### src/rtl/spi_slave.sv
// SPI slave endpoint: oversamples SCLK/SS/MOSI in the clk domain, decodes all four
// SPI modes, returns MISO from a one-entry tx buffer and pulses rx_valid per byte.
module spi_slave #(
  parameter int DATA_W      = 8,
  parameter int SYNC_STAGES = 2
) (
  input  logic              clk,
  input  logic              reset,
  input  logic              SCLK,
  input  logic              SS,
  input  logic              MOSI,
  input  logic [1:0]        mode,
  input  logic [DATA_W-1:0] tx_data,
  input  logic              tx_load,
  output logic              tx_ready,
  output logic              MISO,
  output logic [DATA_W-1:0] rx_data,
  output logic              rx_valid,
  output logic              busy
);

  localparam int CNT_W = $clog2(DATA_W + 1);

  typedef enum logic {IDLE, ACTIVE} state_t;

  state_t r_state, w_state_next;

  logic [SYNC_STAGES-1:0] r_sclk_sync, r_ss_sync, r_mosi_sync;
  logic                   r_sclk_d, r_ss_d;
  logic                   r_cpol, r_cpha, r_skip, r_reload;
  logic [CNT_W-1:0]       r_bit_cnt;
  logic [DATA_W-1:0]      r_rx_shift, r_tx_shift, r_tx_buf, r_rx_data;
  logic                   r_tx_full, r_rx_valid, r_miso;

  logic w_sclk, w_ss, w_mosi;
  logic w_sclk_rise, w_sclk_fall, w_ss_fall, w_ss_rise;
  logic w_lead, w_trail, w_start, w_stop, w_sample, w_shift, w_consume;
  logic w_miso_next;
  logic [DATA_W-1:0] w_rx_next;

  assign w_sclk      = r_sclk_sync[SYNC_STAGES-1];
  assign w_ss        = r_ss_sync[SYNC_STAGES-1];
  assign w_mosi      = r_mosi_sync[SYNC_STAGES-1];
  assign w_sclk_rise = w_sclk & ~r_sclk_d;
  assign w_sclk_fall = ~w_sclk & r_sclk_d;
  assign w_ss_fall   = r_ss_d & ~w_ss;
  assign w_ss_rise   = ~r_ss_d & w_ss;

  // Leading edge moves SCLK away from its idle level, trailing edge returns it.
  assign w_lead    = r_cpol ? w_sclk_fall : w_sclk_rise;
  assign w_trail   = r_cpol ? w_sclk_rise : w_sclk_fall;
  assign w_start   = (r_state == IDLE) & w_ss_fall;
  assign w_stop    = (r_state == ACTIVE) & w_ss_rise;
  assign w_sample  = (r_state == ACTIVE) & ~w_ss_rise & (r_cpha ? w_trail : w_lead);
  assign w_shift   = (r_state == ACTIVE) & ~w_ss_rise & (r_cpha ? w_lead : w_trail);
  assign w_consume = w_start | (w_shift & ~r_skip & r_reload);
  assign w_rx_next = {r_rx_shift[DATA_W-2:0], w_mosi};

  // NOTE: sequential state uses <= only so every flop sees pre-edge values.
  always_ff @(posedge clk) begin
    if (reset) begin
      r_sclk_sync <= '0;
      r_ss_sync   <= '1;
      r_mosi_sync <= '0;
      r_sclk_d    <= 1'b0;
      r_ss_d      <= 1'b1;
    end else begin
      r_sclk_sync <= {r_sclk_sync[SYNC_STAGES-2:0], SCLK};
      r_ss_sync   <= {r_ss_sync[SYNC_STAGES-2:0], SS};
      r_mosi_sync <= {r_mosi_sync[SYNC_STAGES-2:0], MOSI};
      r_sclk_d    <= w_sclk;
      r_ss_d      <= w_ss;
    end
  end

  always_ff @(posedge clk) begin
    if (reset) r_state <= IDLE;
    else       r_state <= w_state_next;
  end

  // NOTE: every always_comb output gets a default first so no latch is inferred.
  always_comb begin
    w_state_next = r_state;
    case (r_state)
      IDLE:    if (w_ss_fall) w_state_next = ACTIVE;
      ACTIVE:  if (w_ss_rise) w_state_next = IDLE;
      default: w_state_next = IDLE;
    endcase
  end

  always_comb begin
    w_miso_next = 1'b0;
    if (r_state == ACTIVE && w_state_next == ACTIVE) w_miso_next = r_tx_shift[DATA_W-1];
  end

  always_ff @(posedge clk) begin
    if (reset) begin
      r_cpol     <= 1'b0;
      r_cpha     <= 1'b0;
      r_skip     <= 1'b0;
      r_reload   <= 1'b0;
      r_bit_cnt  <= '0;
      r_rx_shift <= '0;
      r_tx_shift <= '0;
      r_rx_data  <= '0;
      r_rx_valid <= 1'b0;
      r_miso     <= 1'b0;
    end else begin
      r_rx_valid <= 1'b0;
      r_miso     <= w_miso_next;
      if (w_start) begin
        r_cpol     <= mode[1];
        r_cpha     <= mode[0];
        r_skip     <= mode[0];
        r_reload   <= 1'b0;
        r_bit_cnt  <= '0;
        r_tx_shift <= r_tx_full ? r_tx_buf : '0;
      end else if (w_stop) begin
        r_skip    <= 1'b0;
        r_reload  <= 1'b0;
        r_bit_cnt <= '0;
      end else begin
        if (w_sample) begin
          r_rx_shift <= w_rx_next;
          if (r_bit_cnt == CNT_W'(DATA_W - 1)) begin
            r_bit_cnt  <= '0;
            r_reload   <= 1'b1;
            r_rx_data  <= w_rx_next;
            r_rx_valid <= 1'b1;
          end else begin
            r_bit_cnt <= r_bit_cnt + 1'b1;
          end
        end
        if (w_shift) begin
          if (r_skip) begin
            r_skip <= 1'b0;
          end else if (r_reload) begin
            r_tx_shift <= r_tx_full ? r_tx_buf : '0;
            r_reload   <= 1'b0;
          end else begin
            r_tx_shift <= {r_tx_shift[DATA_W-2:0], 1'b0};
          end
        end
      end
    end
  end

  // A consume in the same cycle as a load wins; the load is dropped.
  always_ff @(posedge clk) begin
    if (reset) begin
      r_tx_full <= 1'b0;
      r_tx_buf  <= '0;
    end else if (w_consume) begin
      r_tx_full <= 1'b0;
    end else if (tx_load && !r_tx_full) begin
      r_tx_buf  <= tx_data;
      r_tx_full <= 1'b1;
    end
  end

  assign tx_ready = ~r_tx_full;
  assign MISO     = r_miso;
  assign rx_data  = r_rx_data;
  assign rx_valid = r_rx_valid;
  assign busy     = ~w_ss;

endmodule
### config.mk
export PLATFORM = ihp-sg13g2
export DESIGN_NAME = spi_slave
export DESIGN_NICKNAME = d
export VERILOG_FILES = /design/src/rtl/spi_slave.sv
export SDC_FILE = /design/constraint.sdc
export NUM_CORES = 1
export LEC_CHECK = 0
export BUFFER_PORTS_ARGS = -buffer_cell sg13g2_buf_2
export CORE_MARGIN = 20
export CORE_UTILIZATION = 45
export DETAILED_ROUTE_END_ITERATION = 12
export GPL_TIMING_DRIVEN = 0
export PLACE_DENSITY_LB_ADDON = 0.05
export SETUP_SLACK_MARGIN = 0.3
export SLEW_MARGIN = 40
export SYNTH_ARGS = -nofsm -noshare
export SYNTH_HDL_FRONTEND = slang
export SYNTH_SLANG_ARGS = --single-unit
### constraint.sdc
create_clock -name clk -period 1.3 [get_ports clk]
set_input_delay 0.13 -clock clk [delete_from_list [all_inputs] [get_ports clk]]
set_output_delay 0.13 -clock clk [all_outputs]
set_load 0.005 [all_outputs]
==> reports/results.tsv, run 1 <==
stage	metric	value	unit
status	status	complete, but fails checks	
status	violations	negative setup slack	
timing	hold_ws	0.0416	ns
timing	rsz0062_at_grt	true	
global_routing	grt_usage	0.0563	
finish	diodes	0	
floorplan	coreArea	0.00916	mm²
timing	slew_headroom	0.900	
floorplan	die_area	0.0189	mm²
global_routing	grt_max_degree	9	
drt	metal2_length	4170	µm
timing	drv_slew	0	
placement	place.port_buffers	27	
power	leakagePower	237	nW
timing	drv_fanout	0	
timing	hold_violations	0	
placement	dpl_cell_area	0.00506	mm²
setup_path	start_kind	register	
yosys	synth_area_leaders	dfrbpq_1 58%, mux2_1 7.6%, nor2b_1 5.1%	
floorplan	die_w	138	µm
placement	place_inst	323	
setup_path	cp_slowest_cell	dfrbpq_2	
yosys	yosysWarnings	1	
drt	wl_per_cell	20.8	µm
drt	dr_wl_metal3	3250	µm
drt	wl_metal4	121	µm
floorplan	die_y	138	µm
setup_path	worst_ep_arrival_time	1.48	ns
yosys	netlist_area	0.00428	mm²
drt	drtAntennaViolNets	0	
job	maxCapViolCount	0	
yosys	synthDistinctLibCells	26	
finish	fin_area	0.00593	mm²
finish	nets	376	
yosys	synth.avg_cell_area	18.4	µm²
yosys	ys_dominant_reg_cell	dfrbpq_1	
global_routing	antenna_found_initial	0	
clock_network	cts_root_buffer	buf_4	
power	p_sw	484	µW
clock_network	cts.hold.buffers_added	0	
timing	min_period_over_period	1.05	
setup_path	crit_fanout	8	
drt	drc_errors	0	
timing	finalCriticalPeriod	1.36	ns
yosys	syn_inst	233	
timing	skew	0.00560	ns
power	cell_internal_pwr	2.56	mW
timing	worst_pin_slew	0.251	ns
power	power_switching_share	0.159	
clock_network	cts_tree	done	
placement	dpl.hpwl	5270	µm
drt	drtPass1Iterations	4	
setup_path	path_class	reg2reg	
drt	vias_per_cell	5.01	
floorplan	ios	28	
finish	drive_above_1_share	0.328	
timing	final.setup.worst_slack	-0.0634	ns
setup_path	cp_cell_sequence	xnor2_1 -> buf_1 -> mux2_1 -> buf_8 -> or4_1 -> buf_8 -> buf_16 -> mux2_1 -> nor2b_2	
drt	wl	7540	µm
clock_network	numCtsBuffers	9	
floorplan	start_util	0.467	
power	ir_drop	0.00517	V
timing	clock.fmax	0.733	GHz
worst_hold_path	min_path_type	in2reg	
finish	syn2layout_area_growth	38.6	%
yosys	ys_seq_elements	51	
setup_path	required	1.41	ns
power	pwr-share-comb	0.085	
floorplan	core.rowCount	25	
power	power_density	513	mW/mm²
setup_path	cp_slowest_stage_delay	0.20	ns
clock_network	h-tree-depth	3	
finish	nFillCells	467	
timing	setup_viol	25	
placement	gp_congestion	0.494	
yosys	yosysTopAreaCell	dfrbpq_1	
global_routing	grt_first_pass_wirelength	12100	µm
power	power_frac_seq	0.713	
setup_path	cp-end-kind	register	
power	clkPwrFrac	0.202	
setup_path	worstRegToRegCells	9	
yosys	synth_seq_area_share	0.584	
clock_network	clock_latency	0.24	ns
clock_network	clock_path_buffers	2	
finish	final_common_cell	tiehi	
finish	fin_cells	363	
worst_hold_path	holdPathStages	2	
clock_network	cts_sinks	51	
finish	mostFrequentLayoutCells	51 x tiehi, 49 x dfrbpq_1, 33 x buf_2	
global_routing	grt_pass1_vias	1978	
drt	drt_iter0_drc	102	
power	total_power	3.04	mW
finish	utilization	0.648	
floorplan	tap_cells	0	
global_routing	gr-total-overflow	0	
clock_network	path_clk_slew	0.05	ns
drt	vias	1819	
yosys	yosysTopAreaCellShare	0.584	
[registers in the layout (all words and copies together), names as in the netlist]
signal       count
r_cpol           1
MISO             1
rx_valid         1
r_skip           1
r_tx_full        1
rx_data          8
r_bit_cnt        4
r_rx_shift       7
r_tx_buf         8
r_cpha           1
r_ss_d           1
r_state          1
r_ss_sync        2
r_tx_shift       8
r_mosi_sync      2
r_reload         1
r_sclk_sync      2
r_sclk_d         1
[critical path, delay by kind of cell (launching register included)]
family	cells	cell delay, ns
buffers and inverters	4	0.37
muxes	2	0.31
and+or+nand+nor	2	0.28
DFF	1	0.20
xor gates and xnor gates	1	0.11
[synth_stat cells, types with 2 or more instances]
library cell   n
inv_1          6
nor2b_1       24
mux2_1        18
nand2_1       23
buf_4          2
buf_1          8
nor3_1        12
buf_2          3
o21ai_1       10
a221oi_1       2
nor2_1        14
and2_1         8
or2_1          5
a21oi_2        2
dfrbpq_1      51
xnor2_1        3
nand3_1        4
a21oi_1       19
nand2b_1      12
[timing repair]
action,CTS,global route
gates resized for setup,55,28
pin swaps,15,15
setup endpoints to repair,39,41
setup buffers,23,3
[through the flow]
stage	TNS [ns]	worst slack, ns
6_report	-0.824	-0.0634
4_1_cts	-0.491	-0.0623
2_1_floorplan	0	0.0870
3_3_place_gp	-0.138	-0.0343
5_1_grt	-3.08	-0.149
3_5_place_dp	-3.04	-0.196
[cells by family (layout without fill, tap and decap cells)]
| logic type | after synthesis | count (layout) | share of synthesized area |
|---|---|---|---|
| XOR/XNOR | 4 | 4 | 0.0136 |
| AO/OA/AOI/OAI | 33 | 33 | 0.0750 |
| AND/OR/NAND/NOR | 107 | 107 | 0.215 |
| other | 1 | 51 | 0.00170 |
| flip-flops | 51 | 51 | 0.584 |
| multiplexers | 18 | 18 | 0.0763 |
| buffers and inverters | 19 | 99 | 0.0343 |
[path summary, 6_finish.rpt]
| check | slack [ns] | end | startpoint |
|---|---|---|---|
| worst max-delay path | -0.06 | rx_data[0] | r_cpol |
| worst min-delay path | 0.04 | r_sclk_sync[0] | SCLK |
| worst max register to register | -0.06 | rx_data[0] | r_cpol |
| worst min register to register | 0.26 | r_sclk_sync[1] | r_sclk_sync[0] |
[cell type report]
| cell class | count | area, µm² | area share |
|---|---|---|---|
| multi-input cells | 162 | 1880 | 0.317 |
| inverters | 6 | 32.7 | 0.00550 |
| repair buffers | 66 | 826 | 0.139 |
| flip-flops and latches | 51 | 2500 | 0.422 |
| plain buffers | 13 | 161 | 0.0272 |
| tie cells | 51 | 370 | 0.0624 |
| clock buffers | 9 | 131 | 0.0220 |
| clock inverters | 5 | 27.2 | 0.00459 |
[power by group through the flow]
stage	Sequential [mW]	Clock (mW)	Combinational [mW]
after detailed placement	2.20	0	0.176
after floorplan	2.19	0	0.123
final	2.17	0.614	0.259
after global routing	2.17	0.687	0.283
after CTS	2.17	0.634	0.238
after global placement	2.20	0	0.167
[metal layers]
| metal | vias to the layer above | global-route usage | share of wire |
|---|---|---|---|
| Metal5 | - | 0 | 0 |
| Metal4 | 0 | 0 | 0.016 |
| Metal3 | 20 | 0.0884 | 0.43 |
| Metal2 | 772 | 0.143 | 0.55 |
| Metal1 | 1027 | - | - |
No activity file was read; power rests on OpenSTA's default activity.
==> inputs of run 2 (changes only) <==
--- a/config.mk
+++ b/config.mk
@@ -10,6 +10,7 @@
 export CORE_UTILIZATION = 45
 export DETAILED_ROUTE_END_ITERATION = 12
 export GPL_TIMING_DRIVEN = 0
+export MAX_ROUTING_LAYER = Metal4
 export PLACE_DENSITY_LB_ADDON = 0.05
 export SETUP_SLACK_MARGIN = 0.3
 export SLEW_MARGIN = 40
==> run 2 against run 1 <==
Against the previous run:
- the flow still finishes with violations (negative setup slack)
- via count rose by 0.44%
- count of clock-buffer cells in the layout did not move
- clock power barely moved
- global-route usage rose by 2.2 points
- highest routed layer unchanged
- largest power group unchanged
- clock skew fell by 0.00084 ns
- power barely moved
- combinational power barely moved
- register-to-register slack barely moved
- first-iteration DRC count fell by 3.9%
- die area did not move
- worst hold slack improved by 0.00091 ns
- cell count did not move
==> reports/results.tsv, run 2 (synthesized netlist as in run 1, its figures left out) <==
stage	metric	value	unit	change
drt	vias	1827		was 1819
global_routing	grt_pass1_vias	1998		was 1978
setup_path	worstRegToRegCells	9		unchanged
power	leakagePower	237	nW	unchanged
power	ir_drop	0.00513	V	was 0.00517 V
global_routing	grt_max_degree	9		unchanged
drt	vias_per_cell	5.03		was 5.01
timing	rsz0062_at_grt	true		unchanged
drt	wl	7570	µm	was 7540 µm
setup_path	required	1.41	ns	about the same
drt	drtPass1Iterations	4		unchanged
timing	min_period_over_period	1.04		was 1.05
status	violations	negative setup slack		unchanged
timing	setup_tns	-0.684	ns	was -0.824 ns
drt	wl_per_cell	20.8	µm	about the same
setup_path	crit_end	rx_data[2]		was rx_data[0]
setup_path	cp-end-kind	register		unchanged
finish	diodes	0		unchanged
global_routing	grt_usage	0.0784		was 0.0563
setup_path	cp.depth	9		unchanged
placement	place_inst	323		unchanged
floorplan	tap_cells	0		unchanged
setup_path	worstReg2RegStart	r_cpol		unchanged
setup_path	start_kind	register		unchanged
timing	skew	0.00476	ns	was 0.00560 ns
timing	drv_fanout	0		unchanged
setup_path	cp_slowest_stage_delay	0.20	ns	about the same
floorplan	start_util	0.467		unchanged
placement	dpl_worst_slack	-0.196	ns	unchanged
clock_network	clock_path_buffers	2		unchanged
job	maxCapViolCount	0		unchanged
power	clkPwrFrac	0.201		was 0.202
floorplan	die_area	0.0189	mm²	unchanged
floorplan	core.rowCount	25		unchanged
timing	finalCriticalPeriod	1.36	ns	about the same
clock_network	cts_root_buffer	buf_4		unchanged
power	power_density	512	mW/mm²	was 513 mW/mm²
drt	drtAntennaViolNets	0		unchanged
floorplan	coreArea	0.00916	mm²	unchanged
drt	drt_iter0_drc	98		was 102
finish	nets	376		unchanged
timing	drv_slew	0		unchanged
timing	hold_violations	0		unchanged
finish	seqCellArea	0.00250	mm²	unchanged
placement	dpl.hpwl	5270	µm	unchanged
global_routing	grt_first_pass_wirelength	12100	µm	about the same
setup_path	path_buf_inv	4		unchanged
finish	mostFrequentLayoutCells	51 x tiehi, 49 x dfrbpq_1, 33 x buf_2		unchanged
floorplan	die_y	138	µm	unchanged
clock_network	cts_tree	done		unchanged
global_routing	antenna_found_initial	0		unchanged
timing	clock.fmax	0.736	GHz	was 0.733 GHz
timing	worst_pin_slew	0.255	ns	was 0.251 ns
finish	final_common_cell	tiehi		unchanged
timing	hold_ws	0.0425	ns	was 0.0416 ns
setup_path	worst_path_dominant_cell_family	buffers and inverters		unchanged
finish	nFillCells	467		unchanged
global_routing	gr-total-overflow	0		unchanged
setup_path	r2r-end	rx_data[2]		was rx_data[0]
placement	place.port_buffers	27		unchanged
status	status	complete, but fails checks		unchanged
clock_network	path_clk_slew	0.05	ns	about the same
timing	setup_viol	22		was 25
clock_network	clock_latency	0.23	ns	was 0.24 ns
floorplan	die_w	138	µm	unchanged
finish	multi_input_area	0.00188	mm²	unchanged
setup_path	crit_fanout	8		unchanged
power	power_frac_seq	0.714		was 0.713
clock_network	numCtsBuffers	9		unchanged
placement	dpl_cell_area	0.00506	mm²	unchanged
finish	syn2layout_area_growth	38.6	%	unchanged
finish	fin_area	0.00593	mm²	unchanged
clock_network	h-tree-depth	3		unchanged
placement	gp_congestion	0.608		was 0.494
setup_path	setup.worst_path.start	r_cpol		unchanged
setup_path	path_class	reg2reg		unchanged
clock_network	cts_sinks	51		unchanged
power	pwr-share-comb	0.085		about the same
power	p_sw	482	µW	was 484 µW
setup_path	cp_cell_sequence	xnor2_1 -> buf_1 -> mux2_1 -> buf_8 -> or4_1 -> buf_8 -> buf_16 -> mux2_1 -> nor2b_2		unchanged
setup_path	worst_ep_arrival_time	1.47	ns	was 1.48 ns
power	cell_internal_pwr	2.56	mW	about the same
setup_path	rrSetupSlack	-0.06	ns	about the same
floorplan	ios	28		unchanged
finish	fin_cells	363		unchanged
power	power_switching_share	0.159		about the same
setup_path	cp_slowest_cell	dfrbpq_2		unchanged
timing	final.setup.worst_slack	-0.0582	ns	was -0.0634 ns
timing	slew_headroom	0.898		was 0.900
finish	drive_above_1_share	0.328		unchanged
drt	drc_errors	0		unchanged
worst_hold_path	min_path_type	in2reg		unchanged
[run 2: layout make-up]
class | count | share of cell area
buffer | 13 | 0.0272
clock buffer | 9 | 0.0220
clock inverter | 5 | 0.00459
inverter | 6 | 0.00550
multi-input combinational | 162 | 0.317
sequential | 51 | 0.422
tie | 51 | 0.0624
timing repair buffer | 66 | 0.139
[run 2: what timing repair did]
item | CTS | global route
endpoints found under the setup margin | 39 | 41
cloned | 0 | 0
hold buffers | 0 | 0
hold endpoints to repair | 0 | 0
pin swaps | 15 | 15
gates resized for setup | 55 | 28
setup buffers | 23 | 3
[run 2: worst min-delay path by stage]
stage                               from  slack, ns              to  cells past startpoint
after floorplan                     MOSI       0.22  r_mosi_sync[0]                      1
after global placement    r_mosi_sync[0]       0.25  r_mosi_sync[1]                      1
after detailed placement  r_sclk_sync[0]       0.25  r_sclk_sync[1]                      1
after CTS                           SCLK       0.03  r_sclk_sync[0]                      2
after global routing                SCLK       0.02  r_sclk_sync[0]                      2
final                               SCLK       0.04  r_sclk_sync[0]                      2
[run 2: power groups by stage]
stage	combinational [mW]	clock, mW	sequential, mW
CTS	0.238	0.634	2.17
finish	0.259	0.611	2.17
detailed placement	0.176	0	2.20
global route	0.283	0.688	2.17
global placement	0.167	0	2.20
floorplan	0.123	0	2.19
[run 2: stage by stage]
step                 util  power (mW)
floorplan               -        2.32
global placement    0.542        2.36
detailed placement  0.552        2.37
CTS                 0.629        3.04
global route        0.648        3.14
finish              0.648        3.04
[run 2: metal layers]
layer,wire [µm],up-vias,share of wire,GRT usage
Metal1,-,1029,-,-
Metal2,4140,772,0.55,0.144
Metal3,3280,26,0.43,0.0882
Metal4,145,0,0.019,0
Metal5,0,-,0,-
==> inputs of run 3 (changes only) <==
--- a/config.mk
+++ b/config.mk
@@ -12,8 +12,7 @@
 export GPL_TIMING_DRIVEN = 0
 export MAX_ROUTING_LAYER = Metal4
 export PLACE_DENSITY_LB_ADDON = 0.05
-export SETUP_SLACK_MARGIN = 0.3
-export SLEW_MARGIN = 40
+export SLEW_MARGIN = 10
 export SYNTH_ARGS = -nofsm -noshare
 export SYNTH_HDL_FRONTEND = slang
 export SYNTH_SLANG_ARGS = --single-unit
==> run 3 against run 2 <==
Against the previous run:
- critical endpoint is now rx_data[3]
- sequential power is essentially flat
- highest routed layer unchanged
- register-to-register slack gained 0.06 ns
- utilization shrank 6.0 points
- power shrank 2.0%
- the run now ends clean
==> reports/results.tsv, run 3 (synthesized netlist as in run 1, its figures left out) <==
stage	metric	value	unit	change
timing	slew_headroom	0.903		was 0.898
clock_network	cts_tree	done		unchanged
global_routing	antenna_found_initial	0		unchanged
timing	setup_viol	0		was 22
clock_network	clock_latency	0.24	ns	was 0.23 ns
global_routing	grt_first_pass_wirelength	11800	µm	was 12100 µm
finish	mostFrequentLayoutCells	51 x tiehi, 49 x dfrbpq_1, 36 x buf_2		was 51 x tiehi, 49 x dfrbpq_1, 33 x buf_2
timing	setup_tns	0	ns	was -0.684 ns
clock_network	clock_path_buffers	2		unchanged
floorplan	tap_cells	0		unchanged
setup_path	required	1.42	ns	was 1.41 ns
setup_path	worst_ep_arrival_time	1.42	ns	was 1.47 ns
finish	nFillCells	505		was 467
setup_path	cp_slowest_cell	or4_1		was dfrbpq_2
drt	drtPass1Iterations	4		unchanged
setup_path	crit_fanout	3		was 8
setup_path	setup.worst_path.start	r_cpha		was r_cpol
clock_network	h-tree-depth	3		unchanged
floorplan	coreArea	0.00916	mm²	unchanged
timing	finalCriticalPeriod	1.30	ns	was 1.36 ns
job	maxCapViolCount	0		unchanged
setup_path	worstReg2RegStart	r_cpha		was r_cpol
clock_network	numCtsBuffers	9		unchanged
worst_hold_path	min_path_type	in2reg		unchanged
timing	clock.fmax	0.770	GHz	was 0.736 GHz
finish	fin_cells	351		was 363
setup_path	cp-end-kind	register		unchanged
placement	gp_congestion	0.606		was 0.608
setup_path	start_kind	register		unchanged
global_routing	gr-total-overflow	0		unchanged
global_routing	grt_usage	0.0790		was 0.0784
floorplan	core.rowCount	25		unchanged
setup_path	crit_end	rx_data[3]		was rx_data[2]
timing	worst_pin_slew	0.244	ns	was 0.255 ns
clock_network	path_clk_slew	0.05	ns	about the same
placement	place.port_buffers	27		unchanged
setup_path	r2r-end	rx_data[3]		was rx_data[2]
drt	wl_per_cell	21.6	µm	was 20.8 µm
timing	skew	0.00586	ns	was 0.00476 ns
setup_path	path_class	reg2reg		unchanged
floorplan	die_w	138	µm	unchanged
finish	final_common_cell	tiehi		unchanged
floorplan	die_area	0.0189	mm²	unchanged
timing	drv_fanout	0		unchanged
finish	diodes	0		unchanged
power	power_density	554	mW/mm²	was 512 mW/mm²
floorplan	die_y	138	µm	unchanged
finish	fin_area	0.00538	mm²	was 0.00593 mm²
drt	vias_per_cell	5.01		was 5.03
clock_network	cts_root_buffer	buf_4		unchanged
global_routing	grt_pass1_vias	1828		was 1998
status	status	finished, final reports clean		was complete, but fails checks
power	ir_drop	0.00490	V	was 0.00513 V
placement	place_inst	323		unchanged
floorplan	ios	28		unchanged
placement	dpl_cell_area	0.00498	mm²	was 0.00506 mm²
timing	drv_slew	0		unchanged
drt	drtAntennaViolNets	0		unchanged
timing	min_period_over_period	0.998		was 1.04
finish	drive_above_1_share	0.182		was 0.328
drt	drt_iter0_drc	85		was 98
drt	vias	1760		was 1827
power	leakagePower	259	nW	was 237 nW
timing	rsz0062_at_grt	true		unchanged
setup_path	cp_slowest_stage_delay	0.23	ns	was 0.20 ns
setup_path	worstRegToRegCells	7		was 9
finish	syn2layout_area_growth	25.7	%	was 38.6%
drt	wl	7580	µm	was 7570 µm
global_routing	grt_max_degree	9		unchanged
drt	drc_errors	0		unchanged
setup_path	cp_cell_sequence	xnor2_1 -> mux2_2 -> or4_1 -> buf_8 -> buf_2 -> mux2_1 -> nor2b_2		was xnor2_1 -> buf_1 -> mux2_1 -> buf_8 -> or4_1 -> buf_8 -> buf_16 -> mux2_1 -> nor2b_2
placement	dpl.hpwl	5490	µm	was 5270 µm
timing	hold_violations	0		unchanged
floorplan	start_util	0.467		unchanged
setup_path	rrSetupSlack	0.002	ns	was -0.06 ns
finish	nets	364		was 376
clock_network	cts_sinks	51		unchanged
run 3: changes by cell type in the layout (fill, tap and decap cells not counted), sizes merged:
| cell | previous run | this run |
|---|---|---|
| buf | 88 | 76 |
run 3: report_power, final:
group	switching [mW]	internal, mW
Sequential	0.0131	2.15
Clock	0.355	0.267
Combinational	0.102	0.0863
Total	0.470	2.51
run 3: critical path: cells and delay by family, from the launching register on:
| kind | cells | cell delay (ns) |
|---|---|---|
| XOR/XNOR | 1 | 0.12 |
| multiplexers | 2 | 0.35 |
| flip-flops | 1 | 0.20 |
| AND/OR/NAND/NOR | 2 | 0.33 |
| buffers and inverters | 2 | 0.18 |
run 3: worst min-delay path by stage:
stage                               from        endpoint  cells after the start
final                               SCLK  r_sclk_sync[0]                      2
after global routing                SCLK  r_sclk_sync[0]                      2
after CTS                           SCLK  r_sclk_sync[0]                      2
after detailed placement  r_sclk_sync[0]  r_sclk_sync[1]                      1
after global placement    r_sclk_sync[0]  r_sclk_sync[1]                      1
after floorplan                     MOSI  r_mosi_sync[0]                      1
run 3: what timing repair did:
| action | in CTS | in global routing |
|---|---|---|
| cloned | 0 | 0 |
| setup endpoints to repair | 27 | 35 |
| setup buffers | 14 | 3 |
| resized for setup | 21 | 9 |
| hold buffers | 0 | 0 |
| pin swaps | 5 | 3 |
run 3: per-stage QoR:
step / hold slack [ns] / setup WS, ns / util / total power, mW
6_report: 0.0383 / 0.00198 / 0.587 / 2.98
4_1_cts: 0.0253 / -0.0404 / 0.586 / 3.00
3_3_place_gp: 0.248 / -0.0683 / 0.533 / 2.35
2_1_floorplan: 0.220 / 0.0662 / - / 2.31
5_1_grt: 0.00746 / -0.0608 / 0.587 / 3.08
3_5_place_dp: 0.252 / -0.397 / 0.544 / 2.37
run 3: metal layers:
| metal | wire length (µm) | global-route usage | share of wire | vias up |
|---|---|---|---|---|
| Metal5 | 0 | - | 0 | - |
| Metal4 | 76 | 0 | 0.010 | 0 |
| Metal3 | 3350 | 0.0869 | 0.44 | 6 |
| Metal2 | 4150 | 0.147 | 0.55 | 757 |
| Metal1 | - | - | - | 997 |
run 3: cell type report:
class | count | area, µm² | share of cell area
clock buffers | 9 | 131 | 0.0243
clock inverters | 5 | 27.2 | 0.00506
repair buffers | 55 | 546 | 0.102
tie cells | 51 | 370 | 0.0688
multi-input cells | 162 | 1660 | 0.309
inverters | 6 | 34.5 | 0.00641
plain buffers | 12 | 109 | 0.0202
flip-flops and latches | 51 | 2500 | 0.465
